This run uses the ASAP7 PDK with modified .lib files. The gates' delay, capacitance and power values were changed, so the results differ from those of the original ASAP7. The other PDK files (.lef, .gds, wire RC) are unchanged.

[src/rtl/lmc_pkg.sv]
// Shared definitions for the LMC execute stage: opcodes, instruction field
// positions and the sequencing FSM state encoding.
package lmc_pkg;

   localparam int OPC_W   = 3;
   localparam int OPC_MSB = 7;
   localparam int OPC_LSB = 5;
   localparam int SEL_BIT = 4;

   localparam logic [OPC_W-1:0] OP_HLT = 3'b000;
   localparam logic [OPC_W-1:0] OP_LDA = 3'b001;
   localparam logic [OPC_W-1:0] OP_ADD = 3'b010;
   localparam logic [OPC_W-1:0] OP_SUB = 3'b011;
   localparam logic [OPC_W-1:0] OP_BRA = 3'b100;
   localparam logic [OPC_W-1:0] OP_BRZ = 3'b101;
   localparam logic [OPC_W-1:0] OP_BRC = 3'b110;
   localparam logic [OPC_W-1:0] OP_OUT = 3'b111;

   typedef enum logic [2:0] {
      S_FETCH    = 3'd0,
      S_EXEC     = 3'd1,
      S_COMMIT   = 3'd2,
      S_WAIT_OUT = 3'd3,
      S_HALT     = 3'd4
   } state_t;

endpackage

[src/rtl/lmc_alu.sv]
// Combinational accumulator ALU: computes the new accumulator value and flags
// and tells the sequencer which of them the opcode is allowed to write.
module lmc_alu
   import lmc_pkg::*;
#(
   parameter int ACC_WIDTH = 4
) (
   input  logic [OPC_W-1:0]     op,
   input  logic [ACC_WIDTH-1:0] acc,
   input  logic [ACC_WIDTH-1:0] operand,
   output logic [ACC_WIDTH-1:0] result,
   output logic                 c_out,
   output logic                 z_out,
   output logic                 wr_acc,
   output logic                 wr_c
);

   // One extra bit holds the carry for ADD and the borrow for SUB.
   logic [ACC_WIDTH:0] wide;

   always_comb begin
      // NOTE: every output gets a default before the case, so no opcode path
      // leaves a signal unassigned and no latch is inferred.
      wide   = '0;
      wr_acc = 1'b0;
      wr_c   = 1'b0;
      case (op)
         OP_LDA: begin
            wide   = {1'b0, operand};
            wr_acc = 1'b1;
         end
         OP_ADD: begin
            wide   = {1'b0, acc} + {1'b0, operand};
            wr_acc = 1'b1;
            wr_c   = 1'b1;
         end
         OP_SUB: begin
            wide   = {1'b0, acc} - {1'b0, operand};
            wr_acc = 1'b1;
            wr_c   = 1'b1;
         end
         default: ;
      endcase
   end

   assign result = wide[ACC_WIDTH-1:0];
   assign c_out  = wide[ACC_WIDTH];
   assign z_out  = (result == '0);

endmodule

[src/rtl/lmc_exec_stage.sv]
// LMC execute/sequencing stage: FETCH/EXEC/COMMIT FSM with an output-port
// handshake state and a terminal HALT; drives the PC advance/load pulses.
module lmc_exec_stage
   import lmc_pkg::*;
#(
   parameter int DATA_WIDTH = 8,
   parameter int ACC_WIDTH  = 4,
   parameter int ADDR_WIDTH = 2
) (
   input  logic                  timer555,
   input  logic                  reset_count,
   input  logic [DATA_WIDTH-1:0] instr,
   input  logic [ACC_WIDTH-1:0]  data_in,
   input  logic                  out_ready,
   output logic [ACC_WIDTH-1:0]  acc,
   output logic                  flag_z,
   output logic                  flag_c,
   output logic                  pc_advance,
   output logic                  pc_load,
   output logic [ADDR_WIDTH-1:0] pc_target,
   output logic [ACC_WIDTH-1:0]  out_data,
   output logic                  out_valid,
   output logic                  halted
);

   state_t                state;
   logic [DATA_WIDTH-1:0] ir;
   logic [OPC_W-1:0]      op;
   logic [ACC_WIDTH-1:0]  operand;
   logic [ACC_WIDTH-1:0]  alu_result;
   logic                  alu_c, alu_z, alu_wr_acc, alu_wr_c;
   logic                  branch_taken;

   assign op      = ir[OPC_MSB:OPC_LSB];
   assign operand = ir[SEL_BIT] ? ir[ACC_WIDTH-1:0] : data_in;

   // Branches look at the flags as they stand in EXEC, i.e. those left by
   // the previous instruction.
   assign branch_taken = (op == OP_BRA)
                       | ((op == OP_BRZ) & flag_z)
                       | ((op == OP_BRC) & flag_c);

   lmc_alu #(.ACC_WIDTH(ACC_WIDTH)) u_alu (
      .op      (op),
      .acc     (acc),
      .operand (operand),
      .result  (alu_result),
      .c_out   (alu_c),
      .z_out   (alu_z),
      .wr_acc  (alu_wr_acc),
      .wr_c    (alu_wr_c)
   );

   // NOTE: all state here uses non-blocking assignments so every register
   // samples the pre-edge values, independent of statement order.
   always_ff @(posedge timer555 or posedge reset_count) begin
      if (reset_count) begin
         state      <= S_FETCH;
         ir         <= '0;
         acc        <= '0;
         flag_z     <= 1'b0;
         flag_c     <= 1'b0;
         pc_advance <= 1'b0;
         pc_load    <= 1'b0;
         pc_target  <= '0;
         out_data   <= '0;
         out_valid  <= 1'b0;
         halted     <= 1'b0;
      end else begin
         // PC commands are single-cycle pulses raised on entry to COMMIT.
         pc_advance <= 1'b0;
         pc_load    <= 1'b0;
         case (state)
            S_FETCH: begin
               ir    <= instr;
               state <= S_EXEC;
            end
            S_EXEC: begin
               if (alu_wr_acc) begin
                  acc    <= alu_result;
                  flag_z <= alu_z;
               end
               if (alu_wr_c) flag_c <= alu_c;
               case (op)
                  OP_HLT: begin
                     halted <= 1'b1;
                     state  <= S_HALT;
                  end
                  OP_OUT: begin
                     out_data  <= acc;
                     out_valid <= 1'b1;
                     state     <= S_WAIT_OUT;
                  end
                  default: begin
                     if (branch_taken) begin
                        pc_load   <= 1'b1;
                        pc_target <= ir[ADDR_WIDTH-1:0];
                     end else begin
                        pc_advance <= 1'b1;
                     end
                     state <= S_COMMIT;
                  end
               endcase
            end
            S_WAIT_OUT: begin
               if (out_ready) begin
                  out_valid  <= 1'b0;
                  pc_advance <= 1'b1;
                  state      <= S_COMMIT;
               end
            end
            S_COMMIT: state <= S_FETCH;
            S_HALT:   state <= S_HALT;
            default:  state <= S_FETCH;
         endcase
      end
   end

endmodule

[config.mk]
export PLATFORM = asap7
export DESIGN_NAME = lmc_exec_stage
export DESIGN_NICKNAME = d
export VERILOG_FILES = /design/src/rtl/lmc_pkg.sv /design/src/rtl/lmc_alu.sv /design/src/rtl/lmc_exec_stage.sv
export SDC_FILE = /design/constraint.sdc
export NUM_CORES = 1
export LEC_CHECK = 0
export BC_NLDM_LIB_FILES = /design/modified/asap7sc7p5t_AO_RVT_FF_nldm_211120.lib /design/modified/asap7sc7p5t_INVBUF_RVT_FF_nldm_220122.lib /design/modified/asap7sc7p5t_OA_RVT_FF_nldm_211120.lib /design/modified/asap7sc7p5t_SIMPLE_RVT_FF_nldm_211120.lib /design/modified/asap7sc7p5t_SEQ_RVT_FF_nldm_220123.lib
export CORE_ASPECT_RATIO = 1.4
export CORE_MARGIN = 2
export CORE_UTILIZATION = 56
export CORNER = BC
export CTS_CLUSTER_DIAMETER = 8
export DETAILED_ROUTE_END_ITERATION = 12
export DONT_BUFFER_PORTS = 1
export PLACE_DENSITY = 0.77
export RECOVER_POWER = 25
export SYNTH_ARGS = -nofsm -noshare
export SYNTH_HDL_FRONTEND = slang
export SYNTH_SLANG_ARGS = --single-unit
[constraint.sdc]
# times in ps, capacitances in fF
create_clock -name timer555 -period 225 [get_ports timer555]
set_input_delay 67.5 -clock timer555 [delete_from_list [all_inputs] [get_ports timer555]]
set_output_delay 67.5 -clock timer555 [all_outputs]
set_load 5 [all_outputs]
[asap7_excerpts/config.mk]
# Excerpt of asap7/config.mk
# The design's config.mk overrides what is set with ?=.
export DONT_USE_CELLS          = *x1p*_ASAP7* *xp*_ASAP7*
export DONT_USE_CELLS          += SDF* ICG*
export MIN_ROUTING_LAYER       ?= M2
export MIN_CLK_ROUTING_LAYER   ?= M4
export MAX_ROUTING_LAYER       ?= M7
[asap7_excerpts/tech.lef]
# Excerpt of asap7/lef/asap7_tech_1x_201209.lef
LAYER M1
  TYPE ROUTING ;
  DIRECTION VERTICAL ;
  PITCH 0.036 ;
  WIDTH 0.018 ;
END M1
LAYER M2
  TYPE ROUTING ;
  DIRECTION HORIZONTAL ;
  WIDTH 0.018 ;
  PITCH 0.045 0.036 ;
END M2
LAYER M3
  TYPE ROUTING ;
  DIRECTION VERTICAL ;
  PITCH 0.036 ;
  WIDTH 0.018 ;
END M3
LAYER M4
  TYPE ROUTING ;
  DIRECTION HORIZONTAL ;
  PITCH 0.048 ;
  WIDTH 0.024 ;
END M4
LAYER M5
  TYPE ROUTING ;
  DIRECTION VERTICAL ;
  PITCH 0.048 ;
  WIDTH 0.024 ;
END M5
LAYER M6
  TYPE ROUTING ;
  DIRECTION HORIZONTAL ;
  PITCH 0.064 ;
  WIDTH 0.032 ;
END M6
LAYER M7
  TYPE ROUTING ;
  DIRECTION VERTICAL ;
  PITCH 0.064 ;
  WIDTH 0.032 ;
  TYPE ROUTING ;
  DIRECTION VERTICAL ;
END M7
# Excerpt of asap7/lef/asap7sc7p5t_28_R_1x_220121a.lef
SITE asap7sc7p5t
  CLASS CORE ;
  SIZE 0.054 BY 0.270 ;
END asap7sc7p5t
[asap7_excerpts/setRC.tcl]
# Excerpt of asap7/setRC.tcl
# kohm/um and fF/um, for estimates until the routed wires are extracted.
set_layer_rc -layer M2 -resistance 4.62311E-02 -capacitance 1.84542E-01
set_layer_rc -layer M3 -resistance 3.63251E-02 -capacitance 1.53955E-01
set_layer_rc -layer M4 -resistance 2.03083E-02 -capacitance 1.89434E-01
set_layer_rc -layer M5 -resistance 1.93005E-02 -capacitance 1.71593E-01
set_layer_rc -layer M6 -resistance 1.18619E-02 -capacitance 1.76146E-01
set_layer_rc -layer M7 -resistance 1.25311E-02 -capacitance 1.47030E-01
set_wire_rc -signal -resistance 3.23151E-02 -capacitance 1.73323E-01
set_wire_rc -clock -resistance 5.13971E-02 -capacitance 1.44549E-01
[asap7_excerpts/modified/cells.lib]
/* modified .lib: these are not the original PDK's values */
/* Excerpt of the modified library that the flow read. It holds, for a selection of cell families,
   the type with the most instances after synthesis. Some cells of the worst setup path after
   synthesis are included. Delay tables are given for some arcs of that path, cut to the rows and
   columns near its slews and loads. Where several tables fit an arc's edges, the slowest sets its
   delay; tables that set no delay on this path are left out. The other tables are samples, cut to
   their first index points. Units and nominal conditions, the same in each file, are given once.
   Other cells, attributes and tables are omitted. */
/* /design/modified/asap7sc7p5t_AO_RVT_FF_nldm_211120.lib (modified) */
library (asap7sc7p5t_AO_RVT_FF_nldm_211120) {
  delay_model : table_lookup;
  capacitive_load_unit (1,ff);
  leakage_power_unit : "1pW";
  time_unit : "1ps";
  voltage_unit : "1V";
  input_threshold_pct_fall : 50;
  input_threshold_pct_rise : 50;
  nom_voltage : 0.77;
  output_threshold_pct_fall : 50;
  output_threshold_pct_rise : 50;
  slew_lower_threshold_pct_fall : 10;
  slew_lower_threshold_pct_rise : 10;
  slew_upper_threshold_pct_fall : 90;
  slew_upper_threshold_pct_rise : 90;
  lu_table_template (delay_template_7x7_x1) {
    variable_1 : input_net_transition;
    variable_2 : total_output_net_capacitance;
  }
  cell (AO21x1_ASAP7_75t_R) {
    area : 0.08748;
    leakage_power () {
      value : 117.282;
    }
    pin (Y) {
      direction : output;
      function : "(A1 * A2) + (B)";
      max_capacitance : 46.08;
    }
    pin (A1) {
      direction : input;
      capacitance : 0.843211;
      rise_capacitance : 0.843211;
      fall_capacitance : 0.831772;
    }
    pin (A2) {
      direction : input;
      capacitance : 0.862475;
      rise_capacitance : 0.862475;
      fall_capacitance : 0.862241;
    }
    pin (B) {
      direction : input;
      capacitance : 0.86287;
      rise_capacitance : 0.852472;
      fall_capacitance : 0.86287;
    }
  }
  cell (AO32x1_ASAP7_75t_R) {
    area : 0.11664;
    pin (Y) {
      direction : output;
      function : "(A1 * A2 * A3) + (B1 * B2)";
      max_capacitance : 46.08;
      timing () {
        related_pin : "A3";
        timing_sense : positive_unate;
        timing_type : combinational;
        when : "(A1 * A2 * B1 * !B2)";
        cell_fall (delay_template_7x7_x1) {
          index_1 ("5, 10, 20, 40");
          index_2 ("0.72, 1.44");
          values ( \
            "12.6487, 14.0815", \
            "13.3318, 14.7677", \
            "14.7293, 16.1657", \
            "17.1525, 18.5967" \
          );
        }
      }
    }
    pin (A1) {
      direction : input;
      capacitance : 0.756069;
      rise_capacitance : 0.749405;
      fall_capacitance : 0.756069;
    }
    pin (A2) {
      direction : input;
      capacitance : 0.638842;
      rise_capacitance : 0.638842;
      fall_capacitance : 0.634288;
    }
    pin (A3) {
      direction : input;
      capacitance : 0.703729;
      rise_capacitance : 0.703729;
      fall_capacitance : 0.698812;
    }
    pin (B1) {
      direction : input;
      capacitance : 0.660836;
      rise_capacitance : 0.659816;
      fall_capacitance : 0.660836;
    }
    pin (B2) {
      direction : input;
      capacitance : 0.602601;
      rise_capacitance : 0.602601;
      fall_capacitance : 0.595619;
    }
  }
}
/* /design/modified/asap7sc7p5t_INVBUF_RVT_FF_nldm_220122.lib (modified) */
library (asap7sc7p5t_INVBUF_RVT_FF_nldm_211120) {
  lu_table_template (delay_template_7x7_x1) {
    variable_1 : input_net_transition;
    variable_2 : total_output_net_capacitance;
  }
  cell (BUFx2_ASAP7_75t_R) {
    area : 0.0729;
    leakage_power () {
      value : 135.687;
    }
    pin (Y) {
      direction : output;
      function : "A";
      max_capacitance : 92.16;
      timing () {
        related_pin : "A";
        timing_sense : positive_unate;
        timing_type : combinational;
        cell_rise (delay_template_7x7_x1) {
          index_1 ("5, 10");
          index_2 ("1.44, 2.88");
          values ( \
            "6.4165, 7.5729", \
            "7.1875, 8.34095" \
          );
        }
      }
    }
    pin (A) {
      direction : input;
      capacitance : 0.623205;
      rise_capacitance : 0.623205;
      fall_capacitance : 0.622842;
    }
  }
  cell (INVx1_ASAP7_75t_R) {
    area : 0.04374;
    leakage_power () {
      value : 27.3976;
    }
    pin (Y) {
      direction : output;
      function : "!A";
      max_capacitance : 46.08;
      timing () {
        related_pin : "A";
        timing_sense : negative_unate;
        timing_type : combinational;
        cell_rise (delay_template_7x7_x1) {
          index_1 ("5, 10");
          index_2 ("0.72, 1.44");
          values ( \
            "4.11845, 5.68443", \
            "5.29046, 7.01793" \
          );
        }
      }
    }
    pin (A) {
      direction : input;
      capacitance : 0.772599;
      rise_capacitance : 0.772556;
      fall_capacitance : 0.772599;
    }
  }
}
/* /design/modified/asap7sc7p5t_OA_RVT_FF_nldm_211120.lib (modified) */
library (asap7sc7p5t_OA_RVT_FF_nldm_211120) {
  lu_table_template (delay_template_7x7_x1) {
    variable_1 : input_net_transition;
    variable_2 : total_output_net_capacitance;
  }
  power_lut_template (power_template_7x7_x1) {
    variable_1 : input_transition_time;
    variable_2 : total_output_net_capacitance;
  }
  cell (OA21x2_ASAP7_75t_R) {
    area : 0.10206;
    leakage_power () {
      value : 206.004;
    }
    pin (Y) {
      direction : output;
      function : "(A1 * B) + (A2 * B)";
      max_capacitance : 92.16;
      timing () {
        related_pin : "A2";
        timing_sense : positive_unate;
        timing_type : combinational;
        cell_fall (delay_template_7x7_x1) {
          index_1 ("10, 20, 40");
          index_2 ("1.44, 2.88");
          values ( \
            "13.7159, 15.5414", \
            "15.9658, 17.8002", \
            "19.4837, 21.3945" \
          );
        }
      }
      internal_power () {
        related_pin : "B";
        when : "(!A1 * A2)";
        rise_power (power_template_7x7_x1) {
          index_1 ("5, 10");
          index_2 ("1.44, 2.88");
          values ( \
            "0.296274, 0.309985", \
            "0.288223, 0.301024" \
          );
        }
      }
    }
    pin (A1) {
      direction : input;
      capacitance : 0.915168;
      rise_capacitance : 0.902978;
      fall_capacitance : 0.915168;
    }
    pin (A2) {
      direction : input;
      capacitance : 0.959765;
      rise_capacitance : 0.959765;
      fall_capacitance : 0.959663;
    }
    pin (B) {
      direction : input;
      capacitance : 0.941755;
      rise_capacitance : 0.941755;
      fall_capacitance : 0.931293;
    }
  }
}
/* /design/modified/asap7sc7p5t_SIMPLE_RVT_FF_nldm_211120.lib (modified) */
library (asap7sc7p5t_SIMPLE_RVT_FF_nldm_250407) {
  lu_table_template (delay_template_7x7) {
    variable_1 : input_net_transition;
    variable_2 : total_output_net_capacitance;
  }
  power_lut_template (power_template_7x7) {
    variable_1 : input_transition_time;
    variable_2 : total_output_net_capacitance;
  }
  cell (AND2x2_ASAP7_75t_R) {
    area : 0.08748;
    cell_leakage_power : 107.84;
    leakage_power () {
      value : 107.84;
    }
    pin (Y) {
      direction : output;
      function : "(A * B)";
      max_capacitance : 92.16;
      timing () {
        related_pin : "B";
        timing_sense : positive_unate;
        timing_type : combinational;
        cell_fall (delay_template_7x7) {
          index_1 ("5, 10, 20");
          index_2 ("1.44, 2.88");
          values ( \
            "9.88987, 11.4825", \
            "11.0558, 12.6486", \
            "13.3264, 14.9084" \
          );
        }
      }
    }
    pin (A) {
      direction : input;
      capacitance : 0.571182;
      rise_capacitance : 0.571182;
      fall_capacitance : 0.559778;
    }
    pin (B) {
      direction : input;
      capacitance : 0.582781;
      rise_capacitance : 0.5819;
      fall_capacitance : 0.582781;
    }
  }
  cell (FAx1_ASAP7_75t_R) {
    area : 0.20412;
    cell_leakage_power : 222.508;
    leakage_power () {
      value : 222.508;
    }
    pin (CON) {
      direction : output;
      function : "(!A * !B) + (!A * !CI) + (!B * !CI)";
      max_capacitance : 46.08;
      timing () {
        related_pin : "B";
        timing_sense : negative_unate;
        timing_type : combinational;
        when : "(A * !CI)";
        cell_fall (delay_template_7x7) {
          index_1 ("10, 20, 40");
          index_2 ("0.72, 1.44, 2.88");
          values ( \
            "10.3093, 12.6361, 17.1309", \
            "12.512, 14.8576, 19.3926", \
            "15.663, 18.6973, 23.9018" \
          );
        }
      }
    }
    pin (SN) {
      direction : output;
      function : "(A * B * !CI) + (A * !B * CI) + (!A * B * CI) + (!A * !B * !CI)";
      max_capacitance : 46.08;
      timing () {
        related_pin : "CON";
        timing_sense : negative_unate;
        timing_type : combinational_fall;
        when : "(A * B * !CI)";
        cell_fall (delay_template_7x7) {
          index_1 ("20, 40, 80");
          index_2 ("0.72, 1.44");
          values ( \
            "8.35605, 10.6236", \
            "10.5097, 13.5541", \
            "13.0858, 17.1255" \
          );
        }
      }
    }
    pin (A) {
      direction : input;
      capacitance : 2.51323;
      rise_capacitance : 2.51323;
      fall_capacitance : 2.51092;
    }
    pin (B) {
      direction : input;
      capacitance : 2.75764;
      rise_capacitance : 2.75361;
      fall_capacitance : 2.75764;
    }
    pin (CI) {
      direction : input;
      capacitance : 2.03109;
      rise_capacitance : 2.02832;
      fall_capacitance : 2.03109;
    }
  }
  cell (NAND2x1_ASAP7_75t_R) {
    area : 0.08748;
    cell_leakage_power : 60.6089;
    leakage_power () {
      value : 60.6089;
    }
    pin (Y) {
      direction : output;
      function : "(!A) + (!B)";
      max_capacitance : 46.08;
      timing () {
        related_pin : "A";
        timing_sense : negative_unate;
        timing_type : combinational;
        cell_rise (delay_template_7x7) {
          index_1 ("5, 10");
          index_2 ("0.72, 1.44, 2.88");
          values ( \
            "4.49787, 5.65918, 7.91659", \
            "5.44851, 6.61676, 8.88954" \
          );
        }
      }
      internal_power () {
        related_pin : "B";
        rise_power (power_template_7x7) {
          index_1 ("5, 10, 20");
          index_2 ("0.72, 1.44, 2.88");
          values ( \
            "0.458416, 0.501197, 0.54034", \
            "0.418102, 0.455219, 0.498391", \
            "0.40385, 0.426055, 0.455844" \
          );
        }
      }
    }
    pin (A) {
      direction : input;
      capacitance : 1.2732;
      rise_capacitance : 1.2732;
      fall_capacitance : 1.23347;
    }
    pin (B) {
      direction : input;
      capacitance : 1.27505;
      rise_capacitance : 1.27315;
      fall_capacitance : 1.27505;
    }
  }
  cell (NOR2x1_ASAP7_75t_R) {
    area : 0.08748;
    cell_leakage_power : 71.103;
    leakage_power () {
      value : 71.103;
    }
    pin (Y) {
      direction : output;
      function : "(!A * !B)";
      max_capacitance : 46.08;
      timing () {
        related_pin : "A";
        timing_sense : negative_unate;
        timing_type : combinational;
        cell_rise (delay_template_7x7) {
          index_1 ("5, 10, 20");
          index_2 ("0.72, 1.44");
          values ( \
            "6.17799, 7.89804", \
            "7.28769, 9.06264", \
            "8.71734, 10.8336" \
          );
        }
      }
    }
    pin (A) {
      direction : input;
      capacitance : 1.45985;
      rise_capacitance : 1.41069;
      fall_capacitance : 1.45985;
    }
    pin (B) {
      direction : input;
      capacitance : 1.47961;
      rise_capacitance : 1.47961;
      fall_capacitance : 1.47699;
    }
  }
  cell (OR2x2_ASAP7_75t_R) {
    area : 0.08748;
    pin (Y) {
      direction : output;
      function : "(A) + (B)";
      max_capacitance : 92.16;
      timing () {
        related_pin : "B";
        timing_sense : positive_unate;
        timing_type : combinational;
        cell_fall (delay_template_7x7) {
          index_1 ("5, 10");
          index_2 ("2.88, 5.76, 11.52");
          values ( \
            "13.2573, 16.1696, 21.293", \
            "14.3188, 17.2295, 22.3544" \
          );
        }
      }
    }
    pin (A) {
      direction : input;
      capacitance : 0.591343;
      rise_capacitance : 0.578356;
      fall_capacitance : 0.591343;
    }
    pin (B) {
      direction : input;
      capacitance : 0.589203;
      rise_capacitance : 0.589203;
      fall_capacitance : 0.588615;
    }
  }
  cell (OR3x1_ASAP7_75t_R) {
    area : 0.08748;
    cell_leakage_power : 69.8944;
    leakage_power () {
      value : 69.8944;
    }
    pin (Y) {
      direction : output;
      function : "(A) + (B) + (C)";
      max_capacitance : 46.08;
    }
    pin (A) {
      direction : input;
      capacitance : 0.673306;
      rise_capacitance : 0.673306;
      fall_capacitance : 0.672041;
    }
    pin (B) {
      direction : input;
      capacitance : 0.631583;
      rise_capacitance : 0.619504;
      fall_capacitance : 0.631583;
    }
    pin (C) {
      direction : input;
      capacitance : 0.665656;
      rise_capacitance : 0.652158;
      fall_capacitance : 0.665656;
    }
  }
  cell (TIEHIx1_ASAP7_75t_R) {
    area : 0.04374;
    cell_leakage_power : 0.89944;
    leakage_power () {
      value : 0.89944;
    }
    pin (H) {
      direction : output;
      function : "1";
    }
  }
  cell (XNOR2x1_ASAP7_75t_R) {
    area : 0.17496;
    pin (Y) {
      direction : output;
      function : "(A * B) + (!A * !B)";
      max_capacitance : 46.08;
      timing () {
        related_pin : "A";
        timing_sense : positive_unate;
        timing_type : combinational;
        when : "B";
        cell_fall (delay_template_7x7) {
          index_1 ("10, 20, 40");
          index_2 ("1.44, 2.88, 5.76, 11.52");
          values ( \
            "15.0926, 17.842, 23.1562, 33.7383", \
            "17.5472, 20.3741, 25.7601, 36.3516", \
            "21.2195, 24.0938, 29.4976, 40.1543" \
          );
        }
      }
    }
    pin (A) {
      direction : input;
      capacitance : 1.71484;
      rise_capacitance : 1.66931;
      fall_capacitance : 1.71484;
    }
    pin (B) {
      direction : input;
      capacitance : 1.73322;
      rise_capacitance : 1.71865;
      fall_capacitance : 1.73322;
    }
  }
  cell (XNOR2x2_ASAP7_75t_R) {
    area : 0.16038;
    cell_leakage_power : 175.976;
    leakage_power () {
      value : 175.976;
    }
    pin (Y) {
      direction : output;
      function : "(A * B) + (!A * !B)";
      max_capacitance : 92.16;
    }
    pin (A) {
      direction : input;
      capacitance : 1.10388;
      rise_capacitance : 1.09735;
      fall_capacitance : 1.10388;
    }
    pin (B) {
      direction : input;
      capacitance : 1.03463;
      rise_capacitance : 1.03463;
      fall_capacitance : 0.936581;
    }
  }
}
/* /design/modified/asap7sc7p5t_SEQ_RVT_FF_nldm_220123.lib (modified) */
library (asap7sc7p5t_SEQ_RVT_FF_nldm_220123) {
  lu_table_template (delay_template_7x7) {
    variable_1 : input_net_transition;
    variable_2 : total_output_net_capacitance;
  }
  power_lut_template (passive_power_template_7x1) {
    variable_1 : input_transition_time;
  }
  cell (DFFASRHQNx1_ASAP7_75t_R) {
    area : 0.37908;
    leakage_power () {
      value : 280.286;
    }
    pin (QN) {
      direction : output;
      function : "IQN";
      max_capacitance : 46.08;
      timing () {
        related_pin : "CLK";
        timing_sense : non_unate;
        timing_type : rising_edge;
        cell_rise (delay_template_7x7) {
          index_1 ("5, 10");
          index_2 ("0.72, 1.44, 2.88");
          values ( \
            "32.8801, 36.0235, 41.2118", \
            "34.2285, 37.3809, 42.5717" \
          );
        }
      }
    }
    pin (CLK) {
      direction : input;
      capacitance : 0.75976;
      rise_capacitance : 0.75976;
      fall_capacitance : 0.759467;
      internal_power () {
        when : "(!D * !RESETN * !SETN * !QN)";
        rise_power (passive_power_template_7x1) {
          index_1 ("5, 10, 20");
          values ( \
            "0.32781, 0.323067, 0.318473" \
          );
        }
      }
    }
    pin (D) {
      direction : input;
      capacitance : 0.941378;
      rise_capacitance : 0.941378;
      fall_capacitance : 0.936972;
    }
    pin (RESETN) {
      direction : input;
      capacitance : 1.21239;
      rise_capacitance : 1.21239;
      fall_capacitance : 1.20846;
    }
    pin (SETN) {
      direction : input;
      capacitance : 1.75833;
      rise_capacitance : 1.75479;
      fall_capacitance : 1.75833;
    }
    ff (IQN,IQNN) {
      clear : "!SETN";
      clocked_on : "CLK";
      next_state : "!D";
      preset : "!RESETN";
    }
  }
}
(results with the modified .lib)
Cells and area after synthesis, for the excerpt's cell types
- instances and area (cell type ; count ; total area (um^2)):
    DFFASRHQNx1 ; 27 ; 10.235
    INVx1 ; 26 ; 1.137
    OA21x2 ; 22 ; 2.245
    NAND2x1 ; 19 ; 1.662
    AO21x1 ; 14 ; 1.225
    OR3x1 ; 7 ; 0.612
    AND2x2 ; 6 ; 0.525
    BUFx2 ; 6 ; 0.437
    AO32x1 ; 5 ; 0.583
    XNOR2x2 ; 4 ; 0.642
    NOR2x1 ; 4 ; 0.350
    OR2x2 ; 4 ; 0.350
    FAx1 ; 2 ; 0.408
    XNOR2x1 ; 2 ; 0.350
    TIEHIx1 ; 1 ; 0.044
    types not in the excerpt (12) ; 25 ; 2.945
    all cells ; 174 ; 23.751

Slew, load and delay along the worst setup path after synthesis
Ideal clock, no wire load.
- path type: input to register
- arrival at the input port: 67.5 ps
- arcs (cell type ; timing arc ; edges ; slew at the input (ps) ; load capacitance (fF) ; cell delay (ps) ; arrival at the output (ps)):
    AND2x2 ; B -> Y ; fall -> fall ; 0.0 ; 1.24 ; 8.5 ; 76.0
    OR2x2 ; B -> Y ; fall -> fall ; 5.2 ; 5.79 ; 16.2 ; 92.2
    XNOR2x1 ; A -> Y ; fall -> fall ; 13.2 ; 3.14 ; 19.1 ; 111.4
    OA21x2 ; A2 -> Y ; fall -> fall ; 18.0 ; 1.69 ; 15.8 ; 127.2
    AOI21x1 ; B -> Y ; fall -> rise ; 6.6 ; 2.75 ; 7.8 ; 134.9
    FAx1 ; B -> CON ; rise -> fall ; 13.0 ; 2.76 ; 17.4 ; 152.4
    FAx1 ; B -> CON ; fall -> rise ; 29.4 ; 1.73 ; 20.9 ; 173.3
    FAx1 ; CON -> SN ; rise -> fall ; 28.9 ; 0.70 ; 9.2 ; 182.5
    AO32x1 ; A3 -> Y ; fall -> fall ; 17.9 ; 1.32 ; 15.6 ; 198.1
    OR4x1 ; D -> Y ; fall -> fall ; 6.7 ; 1.82 ; 21.2 ; 219.3
    OAI22x1 ; B2 -> Y ; fall -> rise ; 11.1 ; 0.94 ; 8.6 ; 227.9
- arrival: 227.9 ps
- data required time: 211.5 ps
- path slack: -16.4 ps

(results with the modified .lib)
==> results.py <==
metrics = {
    "route": {
        "dr_wl_m3_um": 230,
        "m2Wirelength_um": 137,
        "ant_nets": 0,
        "drc": 0,
        "drtPass1Iterations": 2,
        "wl_per_cell_um": 1.70,
        "vias": 1589,
        "totalWireLength_um": 446,
        "vias_per_cell": 6.06,
        "drt-initial-drc-count": 29,
        "wl_m4_um": 49,
    },
    "grt": {
        "grt_max_degree": 28,
        "grt_pass1_wl_um": 723,
        "grt_pass1_vias": 1563,
        "grtUsageTotal_pct": 4.99,
        "grt_overflow": 0,
    },
    "yosys": {
        "synth_fa_ha_area_share_pct": 1.72,
        "avgSynthCellArea_um2": 0.137,
        "ys_seq_area_share_pct": 43.1,
        "synth-seq-cells": 27,
        "synth_xor_area_share_pct": 4.91,
        "yosysTopAreaCell": "DFFASRHQNx1",
        "syn-instance-count": 174,
        "yosys-top-cells-area": "DFFASRHQNx1 43%, OA21x2 9.5%, NAND2x1 7.0%",
        "synth_compound_area_share_pct": 21.9,
        "synth_flop_cell": "DFFASRHQNx1",
        "synth_warnings": 1,
        "synth_cell_types": 27,
        "synth_comb_area_leader": "compound AO/OA/AOI/OAI gates",
        "synthArstFlopShare_pct": 100,
        "synth_simple_gate_area_share_pct": 19.7,
        "syn-cell-area_um2": 23.8,
        "synth_top_area_share_pct": 43.1,
    },
    "layout": {
        "diodes": 0,
        "multi_input_area_um2": 11.6,
        "seq_area_um2": 10.2,
        "drive_above_1_share_pct": 26.4,
        "area_growth_syn_to_layout_pct": 14.7,
        "nFillCells": 230,
        "design_area_um2": 27.3,
        "nNetsFinal": 226,
    },
    "placement": {
        "place_hpwl_um": 365,
        "placed_cell_area_um2": 26.9,
        "port_buffers": 0,
        "globalplace.congestion": 0.535,
    },
    "critical_path": {
        "crit_type": "reg -> reg",
        "worst_path_largest_cell_delay_ps": 40,
        "worstPathRequired_ps": 235,
        "critPathTopFamily": "compound AO/OA/AOI/OAI gates",
        "path_cells": "BUFx6f, OR2x2, AO32x1, XNOR2x1, OA21x2, AOI21x1, FAx1, FAx1, AO32x1, OR4x1, OAI22x1",
        "cp-end-kind": "register",
        "startpoint": "ir[4]$_DFFE_PP0P_",
        "cp.arrival_ps": 227,
        "r2r-start": "ir[4]$_DFFE_PP0P_",
        "crit_slowest_cell": "DFFASRHQNx1",
        "crit_fanout": 11,
        "setup.worst_path.start_class": "register",
        "crit_buf_inv": 1,
    },
    "sta": {
        "hold_viol": 0,
        "layout_min_cycle_time_ps": 217,
        "fin_worst_skew_ps": 2.64,
        "setup_viol": 0,
        "worst_slew_pin_slew_ps": 89.0,
        "grt_setup_unrepaired": "false",
        "finalMaxSlewViolations": 0,
        "slew_headroom_pct": 72.2,
        "fin_crit_sh_pct": 96.3,
        "fmax_mhz": 4610,
        "whs_ps": 36.2,
    },
    "floorplan": {
        "rows": 27,
        "initial_utilization_pct": 60.3,
        "io_pins": 31,
        "die_h_um": 11.7,
        "die_area_um2": 111,
        "dieWidth_um": 9.50,
        "core-area_um2": 39.4,
    },
    "power_and_ir_drop": {
        "p_leak_nw": 17.8,
        "p_per_area_mw_per_mm2": 64500,
        "ir_drop_v": 0.0250,
    },
    "clock_tree": {
        "clk_latency_ps": 21,
        "cts.sinks": 27,
        "htree_levels": 1,
        "cts_buffers": 3,
        "hold_buffers": 0,
        "cts_setup_buffers": 0,
        "clock_path_buffers": 2,
        "cts_tree": "done",
        "cts_root_buf": "BUFx2",
        "clk_pin_slew_ps": 22,
        "post_cts_resize_count": 0,
    },
    "min_path": {
        "hp-class": "reg -> reg",
        "min-delay-start": "out_valid$_DFFE_PP0P_",
    },
    "job": {
        "cap_violations": 0,
    },
    "outcome": {
        "status": "finished, final reports clean",
    },
}
state kept, by name (all words and copies together), names as in the netlist:
register    cells
state           3
pc_load         1
flag_z          1
flag_c          1
pc_advance      1
out_valid       1
out_data        4
pc_target       2
acc             4
ir              8
halted          1
worst paths after layout:
path | cells after the start | endpoint | slack (ps)
worst min-delay path | 1 | out_valid$_DFFE_PP0P_ | 36
worst min register to register | 1 | out_valid$_DFFE_PP0P_ | 36
worst max register to register | 11 | flag_z$_DFFE_PP0P_ | 8
max in group asynchronous | 2 | halted$_DFFE_PP0P_ | 157
worst max-delay path | 11 | flag_z$_DFFE_PP0P_ | 8
min in group asynchronous | 2 | ir[2]$_DFFE_PP0P_ | 49
final cells by class:
cell class                      count  share of cell area [%]
Tap cell                           54                    5.78
Tie cell                           27                    4.33
Timing Repair Buffer               13                    4.33
Sequential cell                    27                    37.6
Inverter                           26                    4.17
Multi-Input combinational cell    111                    42.6
Clock buffer                        4                    1.23
worst reg2reg max path, stage delays in order, from the launching register on:
cell and delay, ps:
DFFASRHQNx1 40, BUFx6f 10, OR2x2 15, AO32x1 15
XNOR2x1 16, OA21x2 15, AOI21x1 7, FAx1 14
FAx1 29, AO32x1 15, OR4x1 20, OAI22x1 9
kinds of logic after synthesis:
logic type	count (synthesis)
XOR/XNOR	7
AND/OR/NAND/NOR	52
buffers and inverters	35
adder cells (fa/ha/maj)	2
flip-flops	27
AO/OA/AOI/OAI	50
other	1
cells in the mapped netlist, types with 3 or more instances:
library cell  number
DFFASRHQNx1       27
OR2x2              4
OR3x1              7
NOR2x1             4
OA21x2            22
AND2x2             6
AO21x1            14
INVx1             26
AO32x1             5
BUFx2              6
XNOR2x2            4
NAND2x1           19
AND3x1             6
OR4x1              3
AOI21x1            3
report_power, final:
group / leakage (nW) / internal, W / switching [W]
sequential: 4.69 / 0.000306 / 0.0000752
combinational: 12.7 / 0.000639 / 0.000624
clock: 0.356 / 0.0000418 / 0.0000727
metal layers:
layer  part of all wire (%)  GRT usage, %  vias to the layer above
M1                        -             -                      606
M2                       31          9.05                      857
M3                       52          10.9                      101
M4                       11          1.99                       25
M5                      6.7          2.18                        0
M6                        0             0                        0
M7                        0             0                        -
through the flow:
step	utilization, %	TNS [ps]	cells	worst slack, ps	power (W)
finish	69.2	0	262	8.29	0.00176
global route	69.2	0	262	3.19	0.00181
CTS	69.3	0	262	7.10	0.00176
detailed placement	68.4	-6.94	258	-6.94	0.00165
global placement	68.4	-4.29	258	-4.29	0.00164
floorplan	-	-6.28	200	-6.28	0.00154
layout by cell type, fill, tap and decap left out, drive strengths merged, types with 6 or more instances in the layout:
| cell | Yosys | routed |
|---|---|---|
| INV | 26 | 26 |
| TIEHI | 1 | 27 |
| XNOR2 | 6 | 6 |
| OR3 | 7 | 7 |
| OA21 | 22 | 22 |
| NAND2 | 19 | 19 |
| AND2 | 7 | 7 |
| DFFASRHQN | 27 | 27 |
| BUF | 9 | 17 |
| AO21 | 14 | 14 |
| AND3 | 6 | 6 |
(Power assumes the default switching activity.)
